$ cat src/rtl/se_blend_pipe.sv
// Three-stage special-effects colour pipe: passthrough, alpha blend, brighten and darken, applied per channel.
// Optional build macro SE_ROUND_EN switches every >>4 to round-half-up; when it is undefined the shifts truncate.
module se_blend_pipe #(
    parameter int CH_W   = 5,
    parameter int NUM_CH = 3,
    parameter int CNT_W  = 16
) (
    input  logic                     clock,
    input  logic                     reset,
    input  logic                     in_valid,
    output logic                     in_ready,
    input  logic [1:0]               mode,
    input  logic [NUM_CH*CH_W-1:0]   first,
    input  logic [NUM_CH*CH_W-1:0]   second,
    input  logic [4:0]               eva,
    input  logic [4:0]               evb,
    input  logic [4:0]               evy,
    output logic                     out_valid,
    input  logic                     out_ready,
    output logic [NUM_CH*CH_W-1:0]   color,
    output logic [CNT_W-1:0]         px_count
);

    localparam int PW  = NUM_CH * CH_W;
    localparam int PRW = CH_W + 5;
    localparam int SW  = CH_W + 6;
    localparam logic [CH_W-1:0] MAXC = '1;
`ifdef SE_ROUND_EN
    localparam int RND = 8;
`else
    localparam int RND = 0;
`endif
    localparam logic [SW-1:0]  RND_S = SW'(RND);
    localparam logic [PRW:0]   RND_P = (PRW + 1)'(RND);

    localparam logic [1:0] M_BLEND  = 2'b01;
    localparam logic [1:0] M_BRIGHT = 2'b10;
    localparam logic [1:0] M_DARK   = 2'b11;

    function automatic logic [4:0] clamp16(input logic [4:0] c);
        return (c > 5'd16) ? 5'd16 : c;
    endfunction

    logic en;

    logic                 s1_valid_reg;
    logic [1:0]           s1_mode_reg;
    logic [PW-1:0]        s1_a_reg;
    logic [PW-1:0]        s1_b_reg;
    logic [4:0]           s1_eva_reg;
    logic [4:0]           s1_evb_reg;
    logic [4:0]           s1_evy_reg;

    logic                 s2_valid_reg;
    logic [1:0]           s2_mode_reg;
    logic [PW-1:0]        s2_a_reg;
    logic [NUM_CH-1:0][PRW-1:0] s2_pa_reg, s2_pb_reg, s2_pu_reg, s2_pd_reg;
    logic [NUM_CH-1:0][PRW-1:0] pa_next, pb_next, pu_next, pd_next;

    logic                 out_valid_reg;
    logic [PW-1:0]        color_reg;
    logic [PW-1:0]        color_next;
    logic [CNT_W-1:0]     px_count_reg;

    // A stalled output freezes the whole pipe; bubbles are kept in place.
    assign en        = !out_valid_reg || out_ready;
    assign in_ready  = en;
    assign out_valid = out_valid_reg;
    assign color     = color_reg;
    assign px_count  = px_count_reg;

    genvar gi;
    generate
        for (gi = 0; gi < NUM_CH; gi++) begin : g_mul
            logic [CH_W-1:0] a_ch;
            logic [CH_W-1:0] b_ch;
            assign a_ch = s1_a_reg[gi*CH_W +: CH_W];
            assign b_ch = s1_b_reg[gi*CH_W +: CH_W];
            assign pa_next[gi] = PRW'(a_ch) * PRW'(s1_eva_reg);
            assign pb_next[gi] = PRW'(b_ch) * PRW'(s1_evb_reg);
            assign pu_next[gi] = PRW'(MAXC - a_ch) * PRW'(s1_evy_reg);
            assign pd_next[gi] = PRW'(a_ch) * PRW'(s1_evy_reg);
        end

        for (gi = 0; gi < NUM_CH; gi++) begin : g_comb
            logic [CH_W-1:0] a_ch;
            logic [CH_W-1:0] res;
            logic [SW-1:0]   sum_w;
            logic [CH_W+1:0] bq;
            logic [PRW:0]    pu_w;
            logic [PRW:0]    pd_w;
            logic [CH_W-1:0] up;
            logic [CH_W-1:0] dn;

            assign a_ch  = s2_a_reg[gi*CH_W +: CH_W];
            assign sum_w = SW'(s2_pa_reg[gi]) + SW'(s2_pb_reg[gi]) + RND_S;
            assign bq    = (CH_W + 2)'(sum_w >> 4);
            // With EVY<=16 these steps are bounded by MAXC-A and A, so no clamp is needed.
            assign pu_w  = {1'b0, s2_pu_reg[gi]} + RND_P;
            assign pd_w  = {1'b0, s2_pd_reg[gi]} + RND_P;
            assign up    = CH_W'(pu_w >> 4);
            assign dn    = CH_W'(pd_w >> 4);

            always_comb begin
                res = a_ch;
                case (s2_mode_reg)
                    M_BLEND:  res = (bq > (CH_W + 2)'(MAXC)) ? MAXC : bq[CH_W-1:0];
                    M_BRIGHT: res = a_ch + up;
                    M_DARK:   res = a_ch - dn;
                    default:  res = a_ch;
                endcase
            end

            assign color_next[gi*CH_W +: CH_W] = res;
        end
    endgenerate

    always_ff @(posedge clock) begin
        if (reset) begin
            s1_valid_reg  <= 1'b0;
            s1_mode_reg   <= '0;
            s1_a_reg      <= '0;
            s1_b_reg      <= '0;
            s1_eva_reg    <= '0;
            s1_evb_reg    <= '0;
            s1_evy_reg    <= '0;
            s2_valid_reg  <= 1'b0;
            s2_mode_reg   <= '0;
            s2_a_reg      <= '0;
            s2_pa_reg     <= '0;
            s2_pb_reg     <= '0;
            s2_pu_reg     <= '0;
            s2_pd_reg     <= '0;
            out_valid_reg <= 1'b0;
            color_reg     <= '0;
        end else if (en) begin
            s1_valid_reg  <= in_valid;
            s1_mode_reg   <= mode;
            s1_a_reg      <= first;
            s1_b_reg      <= second;
            s1_eva_reg    <= clamp16(eva);
            s1_evb_reg    <= clamp16(evb);
            s1_evy_reg    <= clamp16(evy);
            s2_valid_reg  <= s1_valid_reg;
            s2_mode_reg   <= s1_mode_reg;
            s2_a_reg      <= s1_a_reg;
            s2_pa_reg     <= pa_next;
            s2_pb_reg     <= pb_next;
            s2_pu_reg     <= pu_next;
            s2_pd_reg     <= pd_next;
            out_valid_reg <= s2_valid_reg;
            color_reg     <= color_next;
        end
    end

    always_ff @(posedge clock) begin
        if (reset) begin
            px_count_reg <= '0;
        end else if (out_valid_reg && out_ready) begin
            px_count_reg <= px_count_reg + 1'b1;
        end
    end

endmodule

$ cat config.mk
export PLATFORM = asap7
export DESIGN_NAME = se_blend_pipe
export DESIGN_NICKNAME = d
export VERILOG_FILES = /design/src/rtl/se_blend_pipe.sv
export SDC_FILE = /design/constraint.sdc
export NUM_CORES = 1
export LEC_CHECK = 0
export BUFFER_PORTS_ARGS = -buffer_cell BUFx2_ASAP7_75t_R
export CORE_MARGIN = 3
export CORE_UTILIZATION = 45
export CORNER = BC
export DETAILED_ROUTE_END_ITERATION = 10
export GPL_TIMING_DRIVEN = 0
export PLACE_DENSITY_LB_ADDON = 0.15
export SYNTH_ARGS = -nofsm -noshare
export SYNTH_HDL_FRONTEND = slang
export SYNTH_SLANG_ARGS = --single-unit
$ cat constraint.sdc
# times in ps, capacitances in fF
create_clock -name clock -period 820 [get_ports clock]
set_input_delay 82 -clock clock [delete_from_list [all_inputs] [get_ports clock]]
set_output_delay 82 -clock clock [all_outputs]
set_load 5 [all_outputs]
==> impl_results.md, run 1 <==
- Worst-Margin Slew: 100.5 ps
- Final Setup Violations: 0
- Final slew viol count: 0
- Final Cell Area: about 290 um2
- CP arrival: between 500 and 600 ps
- VDD IR max: ~2900 uV
- CP Capture Type: flop
- CTS buffer count: 17
- Drt first pass iters: 5
- Routed len/inst: a little under 3 um
- Crit-path cells: BUFx2, BUFx2, BUFx2, NOR2x1, FAx1, INVx1, FAx1, INVx1, FAx1, INVx1, FAx1, MAJx2, AO21x1, AO21x1, OA22x2, AO21x1, OA211x2, XNOR2x2, OA211x2
- N_diodes: 0
- Syn nets: approximately 2400
- Routability cong.: between 0.5 and 0.6
- Most common cell on crit path: FAx1
- CP top delay family: adder cells
- CTS sink count: between 150 and 200
- Tmin final: 545.1 ps
- Core region area: 583.9 um2
- Global Route Usage Sum: 0.09270
- Detailed Route Iter0 Violations: approximately 370
- Rows: 89
- Clk pin slew, worst setup/hold paths: around 12 ps
- Die Width: between 30 and 40 um
- Final HPWL DP: roughly 6000 um
- CTS hold repair buffers: 0
- Cells after DPL: ~2500
- Yosys top cell area share: 0.2058
- Commonest non-fill, non-tap cells in the layout: 252 x INVx1, 250 x BUFx2, 231 x NOR2x1, 188 x DFFHQNx1, 182 x XNOR2x2
- Cts repair resizes: 0
- Crit-path max FO: 10
- Sequential fraction of the synthesis area: 0.2058
- Max-Cap Viols: 0
- RSZ-0062 raised after global routing: false
- Post-synth ARST share: 0
- Grt M2 use: 0.2139
- WP buf/inv: 6
- M3 usage: 0.1907
- Synthesized flop and latch total: around 190
- Most common cell after layout, fill and taps aside: INVx1
- Critical Path RT: slightly below 900 ps
- DRC viols: 0
- Post-Syn Area: roughly 270 um2
- Synth-to-Final Area Change: 7.327%
- Leak: about 210 nW
- Post-CTS Setup Bufs: 0
- M4 Resource Use GR: 0.02201
- I/O pin total: 84
- Setup TNS Final: 0 ps
- Most Crowded Layer GR: M2
- Final nets: around 2500
- Setup CP Type: reg2reg
- Peak Freq: between 1500 and 2000 MHz
- First-pass GRT wire length: 10520 um
- Gate Count Post-Synth: 2205
- Result of the run: complete, no violations
- # port buffers: slightly above 80
- Largest net degree at the start of global routing: 19
- Vias in the first global route: approximately 17000
- Post-route insts no fill: between 2000 and 2500
- Final Core Density: 0.4897
- Period utilisation layout: 0.6648
- Top cells by area, synth: DFFHQNx1 21%, XNOR2x2 11%, FAx1 9.0%, NOR2x1 7.6%, OA211x2 6.3%
- CTS tree: done
- Die height: about 30 um
- Clock root buffer: BUFx8
- Vias: approximately 20000
- Post-synth top area cell: DFFHQNx1
- Fraction of layout cells with a size suffix above 1: 0.4487
- Hold Path Class: in2reg
- H-tree levels: 4
- Worst Setup Start Kind: flop
- Top_reg_cell synth: DFFHQNx1
- Clock Skew: roughly 9 ps
- Fillers: about 3100
- GR Overflow Total: 0
- Slowest-stage cell, CP: FAx1
- Clock latency on the worst-skew pair: approximately 66 ps
- Cell Pwr Density: between 4000 and 5000 nW/um2
- Vias/cell: roughly 7.9
- Placement Cell Area: 277.5 um2
- Slowest stage delay, CP: slightly below 60 ps
- Syn. warnings: 1
- Die area: between 900 and 1000 um2
- Initial core utilization: 0.4563
- Final wirelength: 7263 um
- Antenna violation net count after detailed routing: 0
- Final Hold Fails: 0
- Clk buf depth: 2
- Slew margin rel.: 0.6860
- Netlist cell types: slightly above 40
- Synth Area per Inst: about 0.12 um2
==> stage by stage <==
stage | setup WS, ps | hold slack, ps | power, W
global placement | 273.5 | 38.35 | 0.0007665
floorplan | 313.2 | 36.85 | 0.0007162
global route | 252.5 | 33.27 | 0.001177
finish | 274.9 | 36.73 | 0.001149
detailed placement | 268.1 | 38.58 | 0.0007686
CTS | 270.2 | 34.64 | 0.001150
==> cell usage after synthesis, types with 5 or more instances <==
| cell | count |
|---|---|
| NOR2x1 | 231 |
| AOI211x1 | 9 |
| AND2x2 | 100 |
| OR3x1 | 70 |
| DFFHQNx1 | 188 |
| AND3x1 | 66 |
| INVx1 | 252 |
| OR4x1 | 17 |
| BUFx2 | 168 |
| AOI22x1 | 6 |
| AOI221x1 | 16 |
| AND4x1 | 10 |
| OA22x2 | 11 |
| XNOR2x2 | 182 |
| OR2x2 | 92 |
| FAx1 | 117 |
| AO22x1 | 8 |
| XOR2x2 | 48 |
| OA211x2 | 143 |
| AO21x1 | 66 |
| NAND2x1 | 152 |
| OA222x2 | 5 |
| MAJx2 | 82 |
| AO211x2 | 6 |
| OAI21x1 | 15 |
| OA21x2 | 78 |
| AO221x1 | 18 |
| AOI21x1 | 22 |
==> cell families (layout without fill, tap and decap cells) <==
| kind of cell | Yosys count | in the layout | synth area share |
|---|---|---|---|
| buf+inv | 422 | 535 | 0.08821 |
| fa+ha+maj | 199 | 199 | 0.1300 |
| flops | 188 | 188 | 0.2058 |
| compound gates | 411 | 411 | 0.1854 |
| simple gates | 754 | 754 | 0.2515 |
| xor+xnor | 231 | 231 | 0.1391 |
==> worst paths after layout <==
| kind | from | end | slack (ps) | cells past startpoint |
|---|---|---|---|---|
| max reg2reg | s1_eva_reg[3]$_SDFFE_PP0P_ | s2_pa_reg[17]$_SDFFE_PP0P_ | 275 | 19 |
| min | first[1] | s1_a_reg[1]$_SDFFE_PP0P_ | 37 | 2 |
| max | s1_eva_reg[3]$_SDFFE_PP0P_ | s2_pa_reg[17]$_SDFFE_PP0P_ | 275 | 19 |
| min reg2reg | s2_valid_reg$_SDFFE_PP0P_ | out_valid$_SDFFE_PP0P_ | 38 | 1 |
==> where the power goes <==
group | switching [W] | leakage [nW] | internal (W)
logic | 0.000187 | 168 | 0.000175
clock network | 0.000173 | 7.02 | 0.000216
registers | 0.0000210 | 30.6 | 0.000376
total | 0.000381 | 205 | 0.000767
==> layout make-up <==
class / count / area (um2) / share of cell area
well taps: 178 / 5.190 / 0.01815
plain buffers: 170 / 12.48 / 0.04364
repair buffers: 81 / 5.905 / 0.02065
flip-flops and latches: 188 / 54.82 / 0.1917
clock inverters: 11 / 2.581 / 0.009025
clock buffers: 21 / 5.847 / 0.02045
inverters: 252 / 11.02 / 0.03855
multi-input cells: 1595 / 188.1 / 0.6578
==> metal layers <==
layer	part of all wire	wire [um]
M4	0.10	739
M2	0.38	2774
M7	0	0
M3	0.49	3549
M6	0	0
M5	0.028	200
(Power assumes the default switching activity.)
==> inputs of run 2 (changes only) <==
ABC_AREA = 1   (was unset)
clock period = 550 ps   (was 820 ps; I/O delays follow)
==> impl_results.md, run 2 <==
- Hold Path Class: in2reg
- Die Width: 30.28 um (-0.17%)
- Hold depth: 2 (unchanged)
- Setup CP Type: reg2reg
- Synth Area per Inst: 0.1185 um2 (-1.9%)
- Worst Setup Start Kind: flop
- Top_reg_cell synth: DFFHQNx1
- Detailed Route Iter0 Violations: 395 (+5.9%)
- Critical Path RT: 601 ps (-273 ps)
- Post-CTS Setup Bufs: 0 (unchanged)
- Slew margin rel.: 0.7106 (+0.02464)
- Final slew viol count: 0 (unchanged)
- Clock latency on the worst-skew pair: 68 ps (+2 ps)
- Clock root buffer: BUFx8
- Vias: 18990 (-4.0%)
- Cts repair resizes: 0 (unchanged)
- Clock Skew: 10.71 ps (+1.474 ps)
- Yosys top cell area share: 0.2066 (+0.0008593)
- Commonest non-fill, non-tap cells in the layout: 320 x NOR2x1, 298 x INVx1, 188 x DFFHQNx1, 178 x BUFx2, 168 x NAND2x1
- Clk buf depth: 2 (unchanged)
- FF-to-FF path depth: 17 (-2)
- Final Setup Violations: 0 (unchanged)
- Largest net degree at the start of global routing: 18 (-1)
- CTS buffer count: 17 (unchanged)
- Peak Freq: 2147 MHz (+17%)
- Vias in the first global route: 17400 (-0.23%)
- Pre-CTS WS: 94.31 ps (-173.8 ps)
- Syn nets: 2407 (+1.4%)
- DRC viols: 0 (unchanged)
- Max-Cap Viols: 0 (unchanged)
- Final wirelength: 6900 um (-5.0%)
- Setup TNS Final: 0 ps (unchanged)
- Result of the run: complete, no violations
- Clk pin slew, worst setup/hold paths: 13 ps (about the same)
- Netlist cell types: 43 (+4.9%)
- Initial core utilization: 0.4554 (-0.0008852)
- R2R setup slack: 84 ps (-191 ps)
- Gate Count Post-Synth: 2239 (+1.5%)
- CP arrival: 517 ps (-83 ps)
- Drt first pass iters: 4 (-1)
- Sequential fraction of the synthesis area: 0.2066 (+0.0008593)
- Final Hold Fails: 0 (unchanged)
- Synth cell count leaders: 320 x NOR2x1, 298 x INVx1, 188 x DFFHQNx1
- Vias/cell: 7.502 (-5.3%)
- Cell Pwr Density: 6181 nW/um2 (+54%)
- Endpoint, Worst Hold: s1_b_reg[8]$_SDFFE_PP0P_
- CTS sink count: 188 (unchanged)
- CTS hold repair buffers: 0 (unchanged)
- CTS tree: done
- Most common cell after layout, fill and taps aside: NOR2x1
- First-pass GRT wire length: 10170 um (-3.3%)
- Rows: 89 (unchanged)
- Post-synth top area cell: DFFHQNx1
- I/O pin total: 84 (unchanged)
- Period utilisation layout: 0.8468 (+0.1820)
- H-tree levels: 4 (unchanged)
- GR Overflow Total: 0 (unchanged)
- Final nets: 2508 (+1.4%)
- RSZ-0062 raised after global routing: false
- N_diodes: 0 (unchanged)
- # port buffers: 82 (+1.2%)
- Final Core Density: 0.4881 (-0.001612)
- Syn. warnings: 1 (unchanged)
- RR Startpoint: s1_evy_reg[3]$_SDFFE_PP0P_
- Routed len/inst: 2.726 um (-6.3%)
- Worst-Margin Slew: 92.60 ps (-7.883 ps)
- Global Route Usage Sum: 0.08986 (-0.002831)
- Tmin final: 465.7 ps (-79.38 ps)
- Antenna violation net count after detailed routing: 0 (unchanged)
- Core region area: 582.6 um2 (-0.22%)
- Routability cong.: 0.5973 (+0.22%)
- Final HPWL DP: 5542 um (-5.7%)
- Synthesized flop and latch total: 188 (unchanged)
- Post-synth ARST share: 0 (unchanged)
- R2R Path End: s2_pd_reg[7]$_SDFFE_PP0P_
- Die height: 30.28 um (-0.17%)
- Crit-path max FO: 10 (unchanged)
- Worst Setup Slack, final: 84.28 ps (-190.6 ps)
- VDD IR max: 3132 uV (+9.1%)
- Leak: 194.0 nW (-5.6%)
- Synth-to-Final Area Change: 7.182%
- Die area: 916.9 um2 (-0.34%)
- Post-Syn Area: 265.3 um2 (-0.42%)
- Fraction of layout cells with a size suffix above 1: 0.3323 (-0.1163)
- Most common cell in the netlist: NOR2x1
- Top cells by area, synth: DFFHQNx1 21%, NOR2x1 11%, XOR2x2 9.4%, FAx1 9.0%, AOI21x1 7.2%
- Worst hold start: second[8]
- CP Capture Type: flop
## run 2: changes by cell type after synthesis, sizes merged, moves of 54 or more
cell   previous run  this run
AOI21            22       163
OR3              73         5
OR2              92        11
OA211           143        53
AO21             66       143
OA21             78       132
INV             252       313
NOR2            231       333
XNOR2           183        42
XOR2             48       165
## run 2: area by class of cell
cell class              count  area, um2
plain buffers             127      10.41
clock buffers              21      6.328
clock inverters            11      1.560
fillers                  3140      298.2
inverters                 313      13.94
multi-input cells        1611      186.2
flip-flops and latches    188      54.82
well taps                 178      5.190
repair buffers             82      5.978
## run 2: worst max-delay path, cell delays in order (launching register included)
cell      delay (ps)
DFFHQNx1          36
BUFx3             22
BUFx4f            25
BUFx2             35
BUFx2             39
NOR2x1            18
FAx1              29
INVx1             12
FAx1              39
INVx1             12
FAx1              55
INVx1             19
FAx1              27
INVx1              9
AO21x1            15
AO21x1            17
XNOR2x1           18
AOI21x1           10
## run 2: through the flow
step	hold WS [ps]	cell area [um2]	power, W	instances
after floorplan	36.55	265.3	0.001097	2239
after global placement	41.19	276.5	0.001171	2499
after detailed placement	40.79	276.5	0.001175	2499
after CTS	5.832	284.4	0.001761	2531
after global routing	1.587	284.4	0.001803	2531
final	6.061	284.4	0.001758	2531
## run 2: cell families after synthesis
family | after synthesis | share of synthesized area
compound gates | 594 | 0.2419
simple gates | 664 | 0.2295
xor+xnor | 207 | 0.1258
fa+ha+maj | 146 | 0.1044
flops | 188 | 0.2066
buf+inv | 440 | 0.09177
## run 2: metal layers
metal,vias up,wire (um),track usage
M1,7048,-,-
M2,10810,2611,0.2014
M3,999,3382,0.1845
M4,127,654,0.02326
M5,2,251,0.02539
M6,0,0,0
M7,-,0,0
## run 2: power breakdown
part | leakage [nW] | internal [W] | switching, W
Sequential | 30.6 | 0.000564 | 0.0000363
Clock | 7.29 | 0.000348 | 0.000249
Combinational | 156 | 0.000249 | 0.000311
## run 2: how the worst max path moves through the flow
| stage | from | endpoint | slack (ps) |
|---|---|---|---|
| 2_1_floorplan | s1_evy_reg[3]$_SDFFE_PP0P_ | s2_pd_reg[7]$_SDFFE_PP0P_ | 138 |
| 4_1_cts | s1_evy_reg[3]$_SDFFE_PP0P_ | s2_pd_reg[7]$_SDFFE_PP0P_ | 92 |
| 6_report | s1_evy_reg[3]$_SDFFE_PP0P_ | s2_pd_reg[7]$_SDFFE_PP0P_ | 84 |
| 3_5_place_dp | s1_evy_reg[3]$_SDFFE_PP0P_ | s2_pd_reg[7]$_SDFFE_PP0P_ | 94 |
| 5_1_grt | s1_evy_reg[3]$_SDFFE_PP0P_ | s2_pd_reg[7]$_SDFFE_PP0P_ | 76 |
| 3_3_place_gp | s1_evy_reg[3]$_SDFFE_PP0P_ | s2_pd_reg[7]$_SDFFE_PP0P_ | 94 |
